**src/rtl/operand_fetch_unit_pkg.sv**
```systemverilog
// Shared types and defaults for the PDP-11 operand fetch unit.
package operand_fetch_unit_pkg;

  localparam int unsigned DATA_WIDTH_DEF = 16;
  localparam int unsigned ADDR_WIDTH_DEF = 16;
  localparam int unsigned NUM_REGS_DEF   = 8;
  localparam int unsigned SP_INDEX_DEF   = 6;
  localparam int unsigned PC_INDEX_DEF   = 7;

  typedef enum logic [2:0] {
    IDLE, CALC, FETCH_X, FETCH_PTR, FETCH_OPND, DONE
  } fetch_state_t;

  typedef enum logic [2:0] {
    REG, REG_DEF, AUTOINC, AUTOINC_DEF, AUTODEC, AUTODEC_DEF, INDEX, INDEX_DEF
  } addr_mode_t;

  // Modes that go through a pointer word before reaching the operand.
  function automatic logic is_ptr_mode(addr_mode_t m);
    return (m == AUTOINC_DEF) || (m == AUTODEC_DEF) || (m == INDEX_DEF);
  endfunction

endpackage

```
**src/rtl/operand_fetch_unit_ea_calc.sv**
```systemverilog
// Combinational step size, register write-back, effective/pointer address and odd-address checks.
module ea_calc
  import operand_fetch_unit_pkg::*;
#(
  parameter int unsigned DATA_WIDTH = DATA_WIDTH_DEF,
  parameter int unsigned ADDR_WIDTH = ADDR_WIDTH_DEF,
  parameter int unsigned RSW        = 3,
  parameter int unsigned SP_INDEX   = SP_INDEX_DEF,
  parameter int unsigned PC_INDEX   = PC_INDEX_DEF
) (
  input  addr_mode_t            i_mode,
  input  logic [RSW-1:0]        i_reg_sel,
  input  logic                  i_byte_op,
  input  logic [DATA_WIDTH-1:0] i_r,
  input  logic [DATA_WIDTH-1:0] i_x,
  output logic                  o_wb_en,
  output logic [DATA_WIDTH-1:0] o_wb_val,
  output logic [ADDR_WIDTH-1:0] o_addr,
  output logic                  o_addr_odd,
  output logic [ADDR_WIDTH-1:0] o_idx,
  output logic                  o_idx_odd
);

  logic                  w_ptr;
  logic                  w_sp_pc;
  logic                  w_word;
  logic [DATA_WIDTH-1:0] w_step;
  logic [DATA_WIDTH-1:0] w_base;

  always_comb begin
    w_ptr    = is_ptr_mode(i_mode);
    w_sp_pc  = (i_reg_sel == RSW'(SP_INDEX)) || (i_reg_sel == RSW'(PC_INDEX));
    w_word   = !i_byte_op || w_ptr;
    w_step   = (i_byte_op && !w_sp_pc && !w_ptr) ? DATA_WIDTH'(1) : DATA_WIDTH'(2);
    o_wb_en  = 1'b0;
    o_wb_val = i_r;
    o_addr   = ADDR_WIDTH'(i_r);
    case (i_mode)
      AUTOINC, AUTOINC_DEF: begin
        o_wb_en  = 1'b1;
        o_wb_val = i_r + w_step;
      end
      AUTODEC, AUTODEC_DEF: begin
        o_wb_en  = 1'b1;
        o_wb_val = i_r - w_step;
        o_addr   = ADDR_WIDTH'(i_r - w_step);
      end
      default: ;
    endcase
    o_addr_odd = w_word && o_addr[0];
    // PC-relative indexing is taken from the PC already advanced past the index word.
    w_base    = (i_reg_sel == RSW'(PC_INDEX)) ? i_r + DATA_WIDTH'(2) : i_r;
    o_idx     = ADDR_WIDTH'(w_base + i_x);
    o_idx_odd = w_word && o_idx[0];
  end

endmodule

```
**src/rtl/operand_fetch_unit.sv**
```systemverilog
// Multi-cycle PDP-11 operand fetcher: walks the addressing mode, applies register side effects, reads memory.
module operand_fetch_unit
  import operand_fetch_unit_pkg::*;
#(
  parameter int unsigned DATA_WIDTH = DATA_WIDTH_DEF,
  parameter int unsigned ADDR_WIDTH = ADDR_WIDTH_DEF,
  parameter int unsigned NUM_REGS   = NUM_REGS_DEF,
  parameter int unsigned SP_INDEX   = SP_INDEX_DEF,
  parameter int unsigned PC_INDEX   = PC_INDEX_DEF,
  localparam int unsigned RSW       = $clog2(NUM_REGS)
) (
  input  logic                  i_clock,
  input  logic                  i_reset,
  input  logic                  i_start,
  input  logic [2:0]            i_mode,
  input  logic [RSW-1:0]        i_reg_sel,
  input  logic                  i_byte_op,
  output logic                  o_busy,
  output logic                  o_done,
  output logic [DATA_WIDTH-1:0] o_operand,
  output logic [ADDR_WIDTH-1:0] o_eff_addr,
  output logic                  o_is_reg,
  output logic                  o_addr_err,
  output logic [RSW-1:0]        o_rf_rd_sel,
  input  logic [DATA_WIDTH-1:0] i_rf_rd_data,
  output logic                  o_rf_wr_en,
  output logic [RSW-1:0]        o_rf_wr_sel,
  output logic [DATA_WIDTH-1:0] o_rf_wr_data,
  output logic                  o_mem_req,
  output logic [ADDR_WIDTH-1:0] o_mem_addr,
  input  logic                  i_mem_ready,
  input  logic [DATA_WIDTH-1:0] i_mem_rdata
);

  fetch_state_t          r_state, w_state_nx;
  addr_mode_t            r_mode, w_mode_nx;
  logic [RSW-1:0]        r_reg, w_reg_nx;
  logic                  r_byte, w_byte_nx;
  logic [DATA_WIDTH-1:0] r_r, w_r_nx;
  logic [ADDR_WIDTH-1:0] r_ea, w_ea_nx;
  logic                  r_busy, w_busy_nx;
  logic                  r_done, w_done_nx;
  logic [DATA_WIDTH-1:0] r_operand, w_operand_nx;
  logic [ADDR_WIDTH-1:0] r_eff_addr, w_eff_addr_nx;
  logic                  r_is_reg, w_is_reg_nx;
  logic                  r_addr_err, w_addr_err_nx;
  logic                  r_wr_en, w_wr_en_nx;
  logic [RSW-1:0]        r_wr_sel, w_wr_sel_nx;
  logic [DATA_WIDTH-1:0] r_wr_data, w_wr_data_nx;
  logic                  r_mem_req, w_mem_req_nx;
  logic [ADDR_WIDTH-1:0] r_mem_addr, w_mem_addr_nx;
  logic [RSW-1:0]        w_rd_sel;
  logic                  w_hit;

  logic                  w_wb_en, w_addr_odd, w_idx_odd;
  logic [DATA_WIDTH-1:0] w_wb_val;
  logic [ADDR_WIDTH-1:0] w_addr, w_idx, w_ptr_ea;

  ea_calc #(
    .DATA_WIDTH(DATA_WIDTH), .ADDR_WIDTH(ADDR_WIDTH), .RSW(RSW),
    .SP_INDEX(SP_INDEX), .PC_INDEX(PC_INDEX)
  ) u_ea_calc (
    .i_mode(r_mode), .i_reg_sel(r_reg), .i_byte_op(r_byte), .i_r(r_r), .i_x(i_mem_rdata),
    .o_wb_en(w_wb_en), .o_wb_val(w_wb_val), .o_addr(w_addr), .o_addr_odd(w_addr_odd),
    .o_idx(w_idx), .o_idx_odd(w_idx_odd)
  );

  always_ff @(posedge i_clock or posedge i_reset) begin
    if (i_reset) begin
      r_state    <= IDLE;
      r_mode     <= REG;
      r_reg      <= '0;
      r_byte     <= 1'b0;
      r_r        <= '0;
      r_ea       <= '0;
      r_busy     <= 1'b0;
      r_done     <= 1'b0;
      r_operand  <= '0;
      r_eff_addr <= '0;
      r_is_reg   <= 1'b0;
      r_addr_err <= 1'b0;
      r_wr_en    <= 1'b0;
      r_wr_sel   <= '0;
      r_wr_data  <= '0;
      r_mem_req  <= 1'b0;
      r_mem_addr <= '0;
    end else begin
      r_state    <= w_state_nx;
      r_mode     <= w_mode_nx;
      r_reg      <= w_reg_nx;
      r_byte     <= w_byte_nx;
      r_r        <= w_r_nx;
      r_ea       <= w_ea_nx;
      r_busy     <= w_busy_nx;
      r_done     <= w_done_nx;
      r_operand  <= w_operand_nx;
      r_eff_addr <= w_eff_addr_nx;
      r_is_reg   <= w_is_reg_nx;
      r_addr_err <= w_addr_err_nx;
      r_wr_en    <= w_wr_en_nx;
      r_wr_sel   <= w_wr_sel_nx;
      r_wr_data  <= w_wr_data_nx;
      r_mem_req  <= w_mem_req_nx;
      r_mem_addr <= w_mem_addr_nx;
    end
  end

  always_comb begin
    w_state_nx    = r_state;
    w_mode_nx     = r_mode;
    w_reg_nx      = r_reg;
    w_byte_nx     = r_byte;
    w_r_nx        = r_r;
    w_ea_nx       = r_ea;
    w_operand_nx  = r_operand;
    w_eff_addr_nx = r_eff_addr;
    w_is_reg_nx   = r_is_reg;
    w_addr_err_nx = r_addr_err;
    w_wr_en_nx    = 1'b0;
    w_wr_sel_nx   = '0;
    w_wr_data_nx  = '0;
    w_mem_req_nx  = 1'b0;
    w_mem_addr_nx = '0;
    w_rd_sel      = i_reg_sel;
    w_hit         = i_mem_ready && r_mem_req;
    w_ptr_ea      = ADDR_WIDTH'(i_mem_rdata);

    case (r_state)
      IDLE: begin
        if (i_start) begin
          w_mode_nx     = addr_mode_t'(i_mode);
          w_reg_nx      = i_reg_sel;
          w_byte_nx     = i_byte_op;
          w_r_nx        = i_rf_rd_data;
          w_operand_nx  = '0;
          w_eff_addr_nx = '0;
          w_is_reg_nx   = 1'b0;
          w_addr_err_nx = 1'b0;
          w_state_nx    = CALC;
        end
      end
      CALC: begin
        w_rd_sel = RSW'(PC_INDEX);
        case (r_mode)
          REG: begin
            w_operand_nx = r_r;
            w_is_reg_nx  = 1'b1;
            w_state_nx   = DONE;
          end
          INDEX, INDEX_DEF: begin
            if (i_rf_rd_data[0]) begin
              w_addr_err_nx = 1'b1;
              w_state_nx    = DONE;
            end else begin
              w_mem_req_nx  = 1'b1;
              w_mem_addr_nx = ADDR_WIDTH'(i_rf_rd_data);
              w_state_nx    = FETCH_X;
            end
          end
          default: begin
            w_wr_en_nx   = w_wb_en;
            w_wr_sel_nx  = r_reg;
            w_wr_data_nx = w_wb_val;
            w_ea_nx      = w_addr;
            if (w_addr_odd) begin
              w_addr_err_nx = 1'b1;
              w_state_nx    = DONE;
            end else begin
              w_mem_req_nx  = 1'b1;
              w_mem_addr_nx = {w_addr[ADDR_WIDTH-1:1], 1'b0};
              w_state_nx    = is_ptr_mode(r_mode) ? FETCH_PTR : FETCH_OPND;
            end
          end
        endcase
      end
      FETCH_X: begin
        w_rd_sel      = RSW'(PC_INDEX);
        w_mem_req_nx  = r_mem_req;
        w_mem_addr_nx = r_mem_addr;
        if (w_hit) begin
          // mem_addr still holds the PC the index word came from.
          w_wr_en_nx    = 1'b1;
          w_wr_sel_nx   = RSW'(PC_INDEX);
          w_wr_data_nx  = DATA_WIDTH'(r_mem_addr + ADDR_WIDTH'(2));
          w_ea_nx       = w_idx;
          w_mem_req_nx  = 1'b0;
          w_mem_addr_nx = '0;
          if (w_idx_odd) begin
            w_addr_err_nx = 1'b1;
            w_state_nx    = DONE;
          end else begin
            w_mem_req_nx  = 1'b1;
            w_mem_addr_nx = {w_idx[ADDR_WIDTH-1:1], 1'b0};
            w_state_nx    = (r_mode == INDEX_DEF) ? FETCH_PTR : FETCH_OPND;
          end
        end
      end
      FETCH_PTR: begin
        w_mem_req_nx  = r_mem_req;
        w_mem_addr_nx = r_mem_addr;
        if (w_hit) begin
          w_ea_nx       = w_ptr_ea;
          w_mem_req_nx  = 1'b0;
          w_mem_addr_nx = '0;
          if (!r_byte && w_ptr_ea[0]) begin
            w_addr_err_nx = 1'b1;
            w_state_nx    = DONE;
          end else begin
            w_mem_req_nx  = 1'b1;
            w_mem_addr_nx = {w_ptr_ea[ADDR_WIDTH-1:1], 1'b0};
            w_state_nx    = FETCH_OPND;
          end
        end
      end
      FETCH_OPND: begin
        w_mem_req_nx  = r_mem_req;
        w_mem_addr_nx = r_mem_addr;
        if (w_hit) begin
          w_mem_req_nx  = 1'b0;
          w_mem_addr_nx = '0;
          w_eff_addr_nx = r_ea;
          if (!r_byte)
            w_operand_nx = i_mem_rdata;
          else if (r_ea[0])
            w_operand_nx = DATA_WIDTH'(i_mem_rdata[15:8]);
          else
            w_operand_nx = DATA_WIDTH'(i_mem_rdata[7:0]);
          w_state_nx = DONE;
        end
      end
      DONE: w_state_nx = IDLE;
      default: w_state_nx = IDLE;
    endcase

    w_busy_nx = (w_state_nx != IDLE);
    w_done_nx = (w_state_nx == DONE);
  end

  // The read select is the only combinational output; forced to 0 while in reset.
  assign o_rf_rd_sel  = i_reset ? '0 : w_rd_sel;
  assign o_busy       = r_busy;
  assign o_done       = r_done;
  assign o_operand    = r_operand;
  assign o_eff_addr   = r_eff_addr;
  assign o_is_reg     = r_is_reg;
  assign o_addr_err   = r_addr_err;
  assign o_rf_wr_en   = r_wr_en;
  assign o_rf_wr_sel  = r_wr_sel;
  assign o_rf_wr_data = r_wr_data;
  assign o_mem_req    = r_mem_req;
  assign o_mem_addr   = r_mem_addr;

endmodule

```
**config.mk**
```make
export PLATFORM = asap7
export DESIGN_NAME = operand_fetch_unit
export DESIGN_NICKNAME = d
export VERILOG_FILES = /design/src/rtl/operand_fetch_unit_pkg.sv /design/src/rtl/operand_fetch_unit_ea_calc.sv /design/src/rtl/operand_fetch_unit.sv
export SDC_FILE = /design/constraint.sdc
export NUM_CORES = 1
export LEC_CHECK = 0
export BUFFER_PORTS_ARGS = -buffer_cell BUFx2_ASAP7_75t_R
export CELL_PAD_IN_SITES_DETAIL_PLACEMENT = 0
export CELL_PAD_IN_SITES_GLOBAL_PLACEMENT = 1
export CORE_MARGIN = 3
export CORE_UTILIZATION = 51
export CORNER = BC
export CTS_CLUSTER_SIZE = 12
export DETAILED_ROUTE_END_ITERATION = 7
export PLACE_DENSITY_LB_ADDON = 0.12
export SETUP_SLACK_MARGIN = 50.0
export SLEW_MARGIN = 20
export SYNTH_ARGS = -nofsm -noshare
export SYNTH_HDL_FRONTEND = slang
export SYNTH_SLANG_ARGS = --single-unit
```
**constraint.sdc**
```tcl
# times in ps, capacitances in fF
create_clock -name i_clock -period 830 [get_ports i_clock]
set_input_delay 83 -clock i_clock [delete_from_list [all_inputs] [get_ports i_clock]]
set_output_delay 83 -clock i_clock [all_outputs]
set_load 10 [all_outputs]
```
-- Yosys cells after proc, flatten, opt, wreduce, memory -nomap -nowiden
Index checks and enable logic that the tools add are counted.
- output and inout bits: 76
- bits in registers: 115
- input port bits: 43
- word-level logic and storage cells: 149
- equal/unequal tests: 24
- reductions and logical operators: 34
- add/sub/neg operators: 5
- multiplexer cells: 69
- operators by type and width (cell ; number):
    2-to-1 mux 16 bit ; 19
    case mux 16 bit (2 select lines) ; 4
    case mux 16 bit (3 select lines) ; 2
    case mux 16 bit (4 select lines) ; 1
    2-to-1 mux 3 bit ; 13
    adder 16 bit ; 2
    adder 16 x 2 -> 16 bit, second input constant ; 2
    == test 3 bit, second input constant ; 8
    2-to-1 mux 1 bit ; 19
    inequality test 2 bit, second input constant ; 8
    subtractor 16 bit ; 1
    case mux 3 bit (5 select lines) ; 1
    == test 3 x 2 -> 1 bit, second input constant ; 4
    case mux 3 bit (2 select lines) ; 2
    AND reduction 3 bit ; 3
    AND reduction 9 bit ; 1
    nonzero test 3 bit ; 3
    2-to-1 mux 8 bit ; 1
    case mux 1 bit (2 select lines) ; 4
    case mux 1 bit (4 select lines) ; 2
    AND reduction 4 bit ; 2
    OR reduction 2 bit ; 4
    logical AND 1 bit ; 6
    zero test 3 bit ; 2
    other kinds (12) ; 18

-- Logic depth before layout (Yosys ltp)
Gate-level depths: netlist (run 1).
- word-level depth: 13
- depth in mapped cells: 15

-- Hierarchy
A second synthesis (run 1) with hierarchy kept.
- cells, all modules: 1034
- area, all modules: 132.897 um^2
- modules (own cells, without submodules) (module ; instances ; cells each ; area each (um^2)):
    operand_fetch_unit ; 1 ; 677 ; 92.539
    ea_calc ; 1 ; 357 ; 40.357

-- Worst setup path before layout (run 1)
OpenSTA, ideal clock, no wires.
- path kind: in2out
- start: in i_reset
- end: out o_rf_rd_sel[0]
- path slack: 355.2 ps
- arrival time: 391.8 ps
- required time: 747.0 ps
- path buffers: 0
- stages on the path: 2
- cell sequence: INVx1 OA21x2
- word-level cells in the longest chain between the ends: 1
- ends and longest elaborated chain (what ; line ; text):
    start: declaration ; operand_fetch_unit.sv:13 ; input logic i_reset,
    2-to-1 mux 3 bit ; operand_fetch_unit.sv:240 ; assign o_rf_rd_sel = i_reset ? '0 : w_rd_sel;
    end: declaration ; operand_fetch_unit.sv:24 ; output logic [RSW-1:0] o_rf_rd_sel,
Every way passes these cells.

-- Final worst setup path (run 1)
- start: reg r_state[0]
- end: out o_rf_rd_sel[1]
- word-level cells in the longest chain between the ends: 4
- elaborated cells between the ends (all ways): 5
- classes of those cells: eq/ne: 2; mux: 2; reduce/logical: 1
- ends and longest elaborated chain (what ; line ; text):
    start: declaration ; operand_fetch_unit.sv:35 ; fetch_state_t r_state, w_state_nx;
    start signal: assignment ; operand_fetch_unit.sv:88 ; r_state <= w_state_nx;
    == test 3 x 2 -> 1 bit / == test 3 x 1 -> 1 bit (equally long branches) ; operand_fetch_unit.sv:128 ; case (r_state)
    OR reduction 2 bit (no source line) * ; - ;
    2-to-1 mux 3 bit * ; operand_fetch_unit.sv:128 ;
    2-to-1 mux 3 bit * ; operand_fetch_unit.sv:240 ;
Every way passes the cells marked *; elsewhere a longest branch is shown, timed or not.

==> results of run 1 <==
## power groups by stage
stage / registers (W) / logic [W] / clock network [W]
global route: 0.000447 / 0.00128 / 0.000258
detailed placement: 0.000444 / 0.00123 / 0
finish: 0.000441 / 0.00124 / 0.000249
global placement: 0.000443 / 0.00123 / 0
CTS: 0.000440 / 0.00124 / 0.000250
floorplan: 0.000382 / 0.00115 / 0
## kinds of logic after synthesis
group / count (synthesis)
AND/OR/NAND/NOR: 226
adder cells (fa/ha/maj): 10
other: 2
AO/OA/AOI/OAI: 295
flip-flops: 114
buffers and inverters: 196
XOR/XNOR: 71
## layout by cell type, fill, tap and decap left out, types with 8 or more instances in the layout
cell type and instances:
BUFx2 119, AND3x1 40, AO32x1 18, MAJx2 8
DFFASRHQNx1 114, AND4x1 8, XOR2x2 8, AO221x1 55
AO21x1 70, NOR2x1 28, OR3x1 32, BUFx10 16
AOI21x1 14, OA21x2 76, TIEHIx1 114, OA211x2 16
OR2x2 38, AND2x2 42, INVx1 129, NAND2x1 20
OAI21x1 17, XNOR2x2 60
## worst max-delay path, delay by kind of cell (launching register included)
kind	cells	cell delay, ps
flops	1	87
simple gates	1	75
buf+inv	2	92
compound gates	2	51
## routing by layer
| layer | vias to the layer above | GRT usage, % |
|---|---|---|
| M1 | 3423 | - |
| M2 | 5350 | 20.1 |
| M3 | 703 | 15.4 |
| M4 | 99 | 4.37 |
| M5 | 2 | 2.09 |
| M6 | 0 | 0 |
| M7 | - | 0 |
## stage by stage
stage / hold WS, ps / power, W
after CTS: 32.8 / 0.00193
after detailed placement: 38.3 / 0.00168
after floorplan: 36.9 / 0.00153
after global routing: 30.0 / 0.00199
after global placement: 37.9 / 0.00167
final: 32.1 / 0.00193
## layout make-up
type	count	share of cell area (%)
Timing Repair Buffer	118	6.23
Clock inverter	7	0.398
Tie cell	115	3.61
Clock buffer	24	3.24
Sequential cell	114	31.1
Inverter	130	4.10
Multi-Input combinational cell	602	49.0
Tap cell	112	2.35
## worst max-delay path by stage
stage                         startpoint  cells after the start               end
finish              r_state[0]$_DFF_PP0_                      5    o_rf_rd_sel[1]
floorplan                        i_reset                      2    o_rf_rd_sel[0]
global placement    r_state[0]$_DFF_PP0_                      6  o_busy$_DFF_PP0_
detailed placement  r_state[0]$_DFF_PP0_                      6  o_busy$_DFF_PP0_
CTS                 r_state[0]$_DFF_PP0_                      5    o_rf_rd_sel[1]
global route        r_state[0]$_DFF_PP0_                      5    o_rf_rd_sel[1]
==> results_dict.tcl, run 1 <==
set metrics [dict create \
    status "finished, final reports clean" \
    p_seq_share_pct 22.9 \
    m3_length_mm 1.48 \
    dp_slack_ps 379 \
    nFillCells 1379 \
    p_per_area_nw_per_um2 13800 \
    cp_max_fo 26 \
    cts-resized-gates 0 \
    cp_cell_sequence "INVx1, AND3x1, AO21x1, OA21x2, BUFx2" \
    gp_congestion 0.592 \
    tns_ps 0 \
    synth_seq_cells 114 \
    diodes 0 \
    grt_max_degree 72 \
    h-tree-depth 4 \
    drtPass1Iterations 4 \
    drtIter0Drc 314 \
    synth.distinct_cells 45 \
    required_ps 747 \
    power_switching_w 0.000876 \
    synth_commonest_cells "INVx1 (130), DFFASRHQNx1 (114), OA21x2 (76)" \
    cts_tree "done" \
    rows 56 \
    drive_gt1_share_pct 37.7 \
    clk_latency_ps 65 \
    start_util_pct 52.3 \
    switching_share_pct 45.5 \
    die_h_um 21.5 \
    drc 0 \
    synth_area_um2 122 \
    wl_m2_mm 1.27 \
    place_hpwl_mm 2.65 \
    placed_cell_area_um2 134 \
    crit_type "flop to primary output" \
    reg2reg_to "r_ea[14]$_DFFE_PP0P_" \
    hold_path.class "input pin to flop" \
    wl_per_cell_um 2.74 \
    postCtsHoldBufs 0 \
    grt_use_total_pct 8.53 \
    power_frac_clock_pct 12.9 \
    netlist_instances 914 \
    synth-compound-area-share_pct 28.3 \
    yosys.area.top_type "DFFASRHQNx1" \
    multi_input_area_um2 68.2 \
    min_period_ps 461 \
    clkSinkCount 114 \
    async_reset_ff_share_pct 100 \
    r2r_slack_ps 370 \
    cts_buffer_depth 2 \
    crit_path_start_kind "flop" \
    placedCellCount 1191 \
    yosysSeqAreaShare_pct 35.4 \
    timing.final.crit_share_pct 55.5 \
    rsz0062_at_grt "false" \
    portBuffers 117 \
    crit_path_end_kind "primary output" \
    yosys.area.top_type_share_pct 35.4 \
    areaGrowthSynthToFinish_pct 13.9 \
    critPathSlowestCell "DFFASRHQNx1" \
    cts_setup_buffers 0 \
    synthTopCellsByArea "DFFASRHQNx1 (35%), XNOR2x2 (7.9%), AO221x1 (6.6%)" \
    grt_overflow 0 \
    finalCoreUtilization_pct 59.6 \
    clock_skew_ps 6.80 \
    synth_flop_cell "DFFASRHQNx1" \
    slew_viol_final 0 \
    register_area_um2 43.2 \
    dr_wl_m4_um 492 \
    p_int_w 0.00105 \
    synth_comb_area_leader "compound AO/OA/AOI/OAI gates" \
    wirelength_mm 3.35 \
    r2r-start "r_state[0]$_DFF_PP0_" \
    fp.coreArea_um2 234 \
    ant_nets 0 \
    cap_violations 0 \
    synthAdderAreaFrac_pct 1.19 \
    finalWorstSetupSlack_ps 369 \
    synth_xor_area_share_pct 9.35 \
    max_stage_delay_ps 87 \
    tightestPinTransition_ps 177 \
    via_per_inst 7.84 \
    hold_start "i_mode[0]" \
    fin_nets 1143 \
    path_clk_slew_ps 12 \
    r2r_cells 6 \
    cts_inserted_buffers 17 \
    ir_worst_vdd_v 0.00368 \
    fp.dieW_um 21.5 \
    synth.most_common_cell "INVx1" \
    grt_pass1_wl_mm 4.92 \
    vias 9577 \
    yosys_warnings 1 \
    worstPathArrival_ps 378 \
    setup_viol_count_final 0 \
    hold_violations 0 \
    fmaxAchievable_mhz 2170 \
    synthSimpleGateAreaFrac_pct 17.0 \
    combPwrFrac_pct 64.2 \
    grt_pass1_vias 8167 \
    dieArea_um2 461 \
    relSlewSlack_pct 44.6 \
    min_to "r_mode[0]$_DFFE_PP0P_" \
    postSynthAreaPerCell_um2 0.134 \
    hold_path_depth 2 \
    p_leak_nw 74.0 \
    cts_root_buffer "BUFx4" \
    fin_area_um2 139 \
    layout.cells.non_filler 1222 \
    pin_count 119 \
]
No activity file was read; power rests on OpenSTA's default activity.
==> run 2: changes to the inputs <==
--- a/config.mk
+++ b/config.mk
@@ -9,7 +9,7 @@
 export CELL_PAD_IN_SITES_DETAIL_PLACEMENT = 0
 export CELL_PAD_IN_SITES_GLOBAL_PLACEMENT = 1
 export CORE_MARGIN = 3
-export CORE_UTILIZATION = 51
+export CORE_UTILIZATION = 43
 export CORNER = BC
 export CTS_CLUSTER_SIZE = 12
 export DETAILED_ROUTE_END_ITERATION = 7
==> constraint.sdc (replaced) <==
# times in ps, capacitances in fF
create_clock -name i_clock -period 420 [get_ports i_clock]
set_input_delay 42 -clock i_clock [delete_from_list [all_inputs] [get_ports i_clock]]
set_output_delay 42 -clock i_clock [all_outputs]
set_load 10 [all_outputs]
==> results_dict.tcl, run 2 (same netlist as run 1, synthesis figures left out) <==
set metrics [dict create \
    p_total_w 0.00388 \
    cts_buffer_depth 2 \
    fin_area_um2 143 \
    dieArea_um2 522 \
    ant_nets 0 \
    r2r-start "r_reg[1]$_DFFE_PP0P_" \
    diodes 0 \
    tightestPinTransition_ps 180 \
    h-tree-depth 4 \
    p_int_w 0.00213 \
    fmaxAchievable_mhz 2750 \
    path_clk_slew_ps 11 \
    place_hpwl_mm 2.74 \
    reg2reg_to "o_mem_addr[13]$_DFFE_PP0P_" \
    slew_viol_final 0 \
    r2r_slack_ps 57 \
    switching_share_pct 45.1 \
    p_seq_share_pct 21.6 \
    clk_latency_ps 62 \
    ir_worst_vdd_v 0.00699 \
    pin_count 119 \
    die_h_um 22.9 \
    drc 0 \
    setup_viol_count_final 0 \
    power_frac_clock_pct 13.1 \
    vias 9604 \
    min_period_ps 363 \
    hold_violations 0 \
    maxUsedRoutingLayer "M5" \
    wl_per_cell_um 2.76 \
    hold_path_depth 3 \
    grt_overflow 0 \
    hold_start "i_mode[1]" \
    clock_skew_ps 3.30 \
    power_switching_w 0.00175 \
    m3_length_mm 1.49 \
    timing.final.crit_share_pct 86.5 \
    fp.dieW_um 22.9 \
    wirelength_mm 3.52 \
    p_per_area_nw_per_um2 27100 \
    cp_max_fo 4 \
    via_per_inst 7.54 \
    areaGrowthSynthToFinish_pct 17.0 \
    drtPass1Iterations 4 \
    final_cell_mix "BUFx2 (142), INVx1 (129), DFFASRHQNx1 (114), TIEHIx1 (114), OA21x2 (76)" \
    start_util_pct 44.2 \
    crit_type "flop to flop" \
    combPwrFrac_pct 65.3 \
    cts_root_buffer "BUFx4" \
    portBuffers 117 \
    p_leak_nw 76.7 \
    fp.coreArea_um2 277 \
    drive_gt1_share_pct 40.0 \
    final_common_cell "BUFx2" \
    cts_tree "done" \
    status "finished, final reports clean" \
    grt_use_total_pct 7.84 \
    worstPathArrival_ps 410 \
    grt_pass1_vias 8269 \
    rows 61 \
    wl_m2_mm 1.53 \
    drtIter0Drc 342 \
    fin_nets 1184 \
    required_ps 467 \
    crit_path_end_kind "flop" \
    gp_congestion 0.579 \
    grt_pass1_wl_mm 5.12 \
    dr_wl_m4_um 384 \
    cts_inserted_buffers 17 \
    placed_cell_area_um2 135 \
    tns_ps 0 \
    grt_max_degree 95 \
    cap_violations 0 \
    relSlewSlack_pct 43.7 \
    hold_path.class "input pin to flop" \
    min_to "r_mode[1]$_DFFE_PP0P_" \
    clkSinkCount 114 \
    rsz0062_at_grt "true" \
    r2r_cells 14 \
    crit_path_start_kind "flop" \
]
## run 2: cell types whose count changed in the layout (fill, tap and decap cells not counted)
cell,previous run,this run
INVx4,1,3
INVx3,5,2
OR5x1,5,4
BUFx6f,1,2
BUFx12,2,3
OR5x2,0,1
BUFx2,119,142
BUFx3,0,17
## run 2: metal layers
metal	vias up	track usage [%]
M7	-	0
M6	0	0
M5	0	2.13
M4	84	3.18
M3	527	13.6
M2	5489	19.5
M1	3504	-
## run 2: power groups by stage
stage | clock network (W) | registers [W] | logic [W]
final | 0.000507 | 0.000837 | 0.00253
after global routing | 0.000527 | 0.000850 | 0.00263
after CTS | 0.000511 | 0.000838 | 0.00252
after detailed placement | 0 | 0.000848 | 0.00250
after global placement | 0 | 0.000846 | 0.00249
after floorplan | 0 | 0.000752 | 0.00227
## run 2: critical path, cell delays in order, from the launching register on
cell and delay [ps]:
DFFASRHQNx1 49, OR3x1 25, XNOR2x2 22, FAx1 22, FAx1 30, INVx1 15, OA21x2 21, OA221x2 26
AO21x1 16, AO21x1 16, AO221x1 27, AO21x1 18, XOR2x2 25, AO221x1 18, OA21x2 16
## run 2: area by class of cell
| class | instances | area [µm²] |
|---|---|---|
| clock buffers | 25 | 4.74 |
| clock inverters | 6 | 0.510 |
| fillers | 1603 | 134 |
| inverters | 130 | 5.70 |
| multi-input cells | 602 | 68.2 |
| flip-flops and latches | 114 | 43.2 |
| well taps | 122 | 3.56 |
| tie cells | 115 | 5.03 |
| repair buffers | 159 | 12.0 |
## run 2: worst max path at each step
stage / endpoint / startpoint / cells after the start
after floorplan: o_mem_addr[13]$_DFFE_PP0P_ / r_reg[2]$_DFFE_PP0P_ / 14
after global placement: o_mem_addr[13]$_DFFE_PP0P_ / r_reg[2]$_DFFE_PP0P_ / 14
after detailed placement: o_mem_addr[13]$_DFFE_PP0P_ / r_reg[2]$_DFFE_PP0P_ / 14
after CTS: o_mem_addr[13]$_DFFE_PP0P_ / r_reg[1]$_DFFE_PP0P_ / 14
after global routing: o_mem_addr[13]$_DFFE_PP0P_ / r_reg[1]$_DFFE_PP0P_ / 14
final: o_mem_addr[13]$_DFFE_PP0P_ / r_reg[1]$_DFFE_PP0P_ / 14
## run 2: what timing repair did
| item | in CTS | in global routing |
|---|---|---|
| hold buffers | 23 | 0 |
| endpoints found under the setup margin | 8 | 5 |
| endpoints found under the hold margin | 42 | 0 |
| resized for setup | 1 | 0 |
| setup buffers | 2 | 5 |
| pin swaps | 1 | 7 |
## run 2: per-stage QoR
step / hold slack (ps) / cells / util, % / setup slack, ps
finish: 5.18 / 1273 / 51.7 / 56.7
global route: 1.77 / 1273 / 51.7 / 44.9
CTS: 2.12 / 1268 / 51.5 / 46.1
detailed placement: 38.3 / 1212 / 48.9 / 37.0
global placement: 38.3 / 1212 / 48.9 / 40.4
floorplan: 36.9 / 1027 / - / 53.9
==> run 3: changes to the inputs <==
--- a/config.mk
+++ b/config.mk
@@ -6,6 +6,7 @@
 export NUM_CORES = 1
 export LEC_CHECK = 0
 export BUFFER_PORTS_ARGS = -buffer_cell BUFx2_ASAP7_75t_R
+export CAP_MARGIN = 30
 export CELL_PAD_IN_SITES_DETAIL_PLACEMENT = 0
 export CELL_PAD_IN_SITES_GLOBAL_PLACEMENT = 1
 export CORE_MARGIN = 3
@@ -18,4 +19,6 @@
 export SLEW_MARGIN = 20
 export SYNTH_ARGS = -nofsm -noshare
 export SYNTH_HDL_FRONTEND = slang
+export SYNTH_HIERARCHICAL = 1
+export SYNTH_MINIMUM_KEEP_SIZE = 0
 export SYNTH_SLANG_ARGS = --single-unit
==> results_dict.tcl, run 3 <==
set metrics [dict create \
    async_reset_ff_share_pct 100 \
    min_period_ps 367 \
    grt_max_degree 97 \
    yosys_warnings 33 \
    synth_seq_cells 114 \
    crit_path_start_kind "flop" \
    grt_util_m3_pct 15.3 \
    portBuffers 117 \
    r2r-start "r_r[2]$_DFFE_PP0P_" \
    worstPathArrival_ps 414 \
    cts_inserted_buffers 17 \
    ant_nets 0 \
    hold_path.class "input pin to flop" \
    dieArea_um2 556 \
    die_h_um 23.6 \
    synth.distinct_cells 53 \
    cts_tree "done" \
    required_ps 467 \
    grt_overflow 0 \
    rows 64 \
    start_util_pct 43.8 \
    drtPass1Iterations 4 \
    netlist_instances 1034 \
    path_clk_slew_ps 15 \
    rsz0062_at_grt "true" \
    final_common_cell "BUFx2" \
    whs_ps 2.26 \
    synth_comb_area_leader "compound AO/OA/AOI/OAI gates" \
    yosysSeqAreaShare_pct 32.5 \
    p_per_area_nw_per_um2 5990 \
    diodes 0 \
    areaGrowthSynthToFinish_pct 18.4 \
    wl_per_cell_um 2.80 \
    cts_root_buffer "BUFx4" \
    timing.final.crit_share_pct 87.3 \
    relSlewSlack_pct 43.2 \
    cp_max_fo 6 \
    crit_start "r_r[2]$_DFFE_PP0P_" \
    p_leak_nw 109 \
    via_per_inst 7.50 \
    drtIter0Drc 251 \
    clkSinkCount 114 \
    setup_viol_count_final 0 \
    busiest_layer "M2" \
    fp.coreArea_um2 303 \
    synthSimpleGateAreaFrac_pct 23.2 \
    synth-compound-area-share_pct 25.9 \
    tns_ps 0 \
    crit_path_end_kind "flop" \
    synth_xor_area_share_pct 8.84 \
    drc 0 \
    yosys.area.top_type "DFFASRHQNx1" \
    use_m2_pct 20.2 \
    slew_viol_final 0 \
    place_hpwl_mm 3.00 \
    crit_type "flop to flop" \
    yosys.area.top_type_share_pct 32.5 \
    synth_area_um2 133 \
    hold_start "i_mode[2]" \
    clk_latency_ps 65 \
    postSynthAreaPerCell_um2 0.129 \
    synthTopCellsByArea "DFFASRHQNx1 (33%), AO21x1 (7.4%), XNOR2x2 (6.4%)" \
    endpoint "r_ea[12]$_DFFE_PP0P_" \
    m4_usage_pct 3.77 \
    hold_violations 0 \
    final_cell_mix "BUFx2 (143), INVx1 (114), DFFASRHQNx1 (114), TIEHIx1 (114), AO21x1 (112)" \
    fin_nets 1333 \
    ir_worst_vdd_v 0.00285 \
    gp_congestion 0.583 \
    status "finished, final reports clean" \
    fp.dieW_um 23.6 \
    cts_buffer_depth 2 \
    pin_count 119 \
    cap_violations 0 \
    tightestPinTransition_ps 182 \
    h-tree-depth 4 \
    fmaxAchievable_mhz 2730 \
    vias 10700 \
    reg2reg_to "r_ea[12]$_DFFE_PP0P_" \
    wirelength_mm 4.00 \
    synth.most_common_cell "INVx1" \
    grt_pass1_vias 9133 \
    grt_pass1_wl_mm 5.78 \
    r2r_slack_ps 53 \
    drive_gt1_share_pct 40.3 \
    grt_use_total_pct 8.36 \
    synthAdderAreaFrac_pct 0.845 \
    clock_skew_ps 6.05 \
    synth_flop_cell "DFFASRHQNx1" \
    synth_commonest_cells "INVx1 (123), DFFASRHQNx1 (114), AO21x1 (112)" \
    r2r_cells 15 \
]
==> run 3: cell types whose count changed after synthesis, moves of 9 or more <==
cell / previous run / this run
AO221x1: 55 / 4
AND2x2: 42 / 66
XOR2x2: 8 / 17
AO21x1: 70 / 112
NAND2x1: 20 / 75
AND5x1: 0 / 9
OR3x1: 32 / 43
OR2x2: 38 / 18
AO222x2: 2 / 16
NOR2x1: 28 / 37
==> run 3: metal layers <==
layer | part of all wire (%) | wire (µm)
M2 | 40 | 1590
M3 | 44 | 1770
M4 | 13 | 538
M5 | 2.5 | 98
M6 | 0 | 0
M7 | 0 | 0
==> run 3: critical path, stage by stage, from the launching register on <==
cell and delay, ps:
DFFASRHQNx1 44, INVx1 14, AND5x2 38, BUFx3 22, XOR2x2 28, OA221x2 24
OA211x2 25, OR3x2 28, AO31x2 17, AO21x1 15, XOR2x2 25, AND2x2 14
AO21x1 11, AND2x2 14, AO21x1 11, AO21x1 13
==> run 3: worst min-delay path by stage <==
stage,endpoint,slack [ps],depth (start not counted)
finish,r_mode[2]$_DFFE_PP0P_,2,3
global route,r_mode[0]$_DFFE_PP0P_,0.7,3
CTS,r_mode[0]$_DFFE_PP0P_,2,3
detailed placement,o_eff_addr[12]$_DFFE_PP0P_,38,1
global placement,o_eff_addr[9]$_DFFE_PP0P_,38,1
floorplan,o_eff_addr[0]$_DFFE_PP0P_,37,1
==> run 3: through the flow <==
step / utilization [%] / setup slack [ps] / instances / total power [W] / instance area, µm²
after CTS: 51.1 / 50.5 / 1407 / 0.000942 / 155
after global placement: 48.4 / 35.2 / 1346 / 0.000433 / 147
after global routing: 51.9 / 47.8 / 1430 / 0.000965 / 157
final: 51.9 / 53.2 / 1430 / 0.000942 / 157
after floorplan: - / 53.3 / 1147 / 0.000405 / 138
after detailed placement: 48.4 / 34.4 / 1347 / 0.000433 / 147
==> run 3: power breakdown <==
part | internal [W] | total (W) | leakage (nW) | switching [W]
sequential | 0.000316 | 0.000319 | 13.8 | 0.00000253
clock | 0.000295 | 0.000509 | 4.81 | 0.000214
combinational | 0.0000454 | 0.000114 | 90.8 | 0.0000684
total | 0.000657 | 0.000942 | 109 | 0.000285
==> run 3: layout make-up <==
cell class                      count  area [µm²]
Clock buffer                       21        4.14
Clock inverter                     11        1.52
Fill cell                        1721         146
Inverter                          123        5.51
Multi-Input combinational cell    721        78.5
Sequential cell                   114        43.2
Tap cell                          128        3.73
Tie cell                          115        5.03
Timing Repair Buffer              197        15.7
==> run 3: repair_timing <==
action | CTS | global route
hold endpoints to repair | 41 | 0
cloned | 0 | 1
pin swaps | 3 | 16
setup endpoints to repair | 6 | 4
hold buffers | 24 | 0
setup buffers | 4 | 22
resized for setup | 6 | 11
==> run 3: cell families (layout without fill, tap and decap cells) <==
logic type | count (synthesis) | in the layout
AND/OR/NAND/NOR | 332 | 332
adder cells (fa/ha/maj) | 8 | 8
buffers and inverters | 197 | 352
AO/OA/AOI/OAI | 308 | 308
XOR/XNOR | 73 | 73
flip-flops | 114 | 114
other | 2 | 115
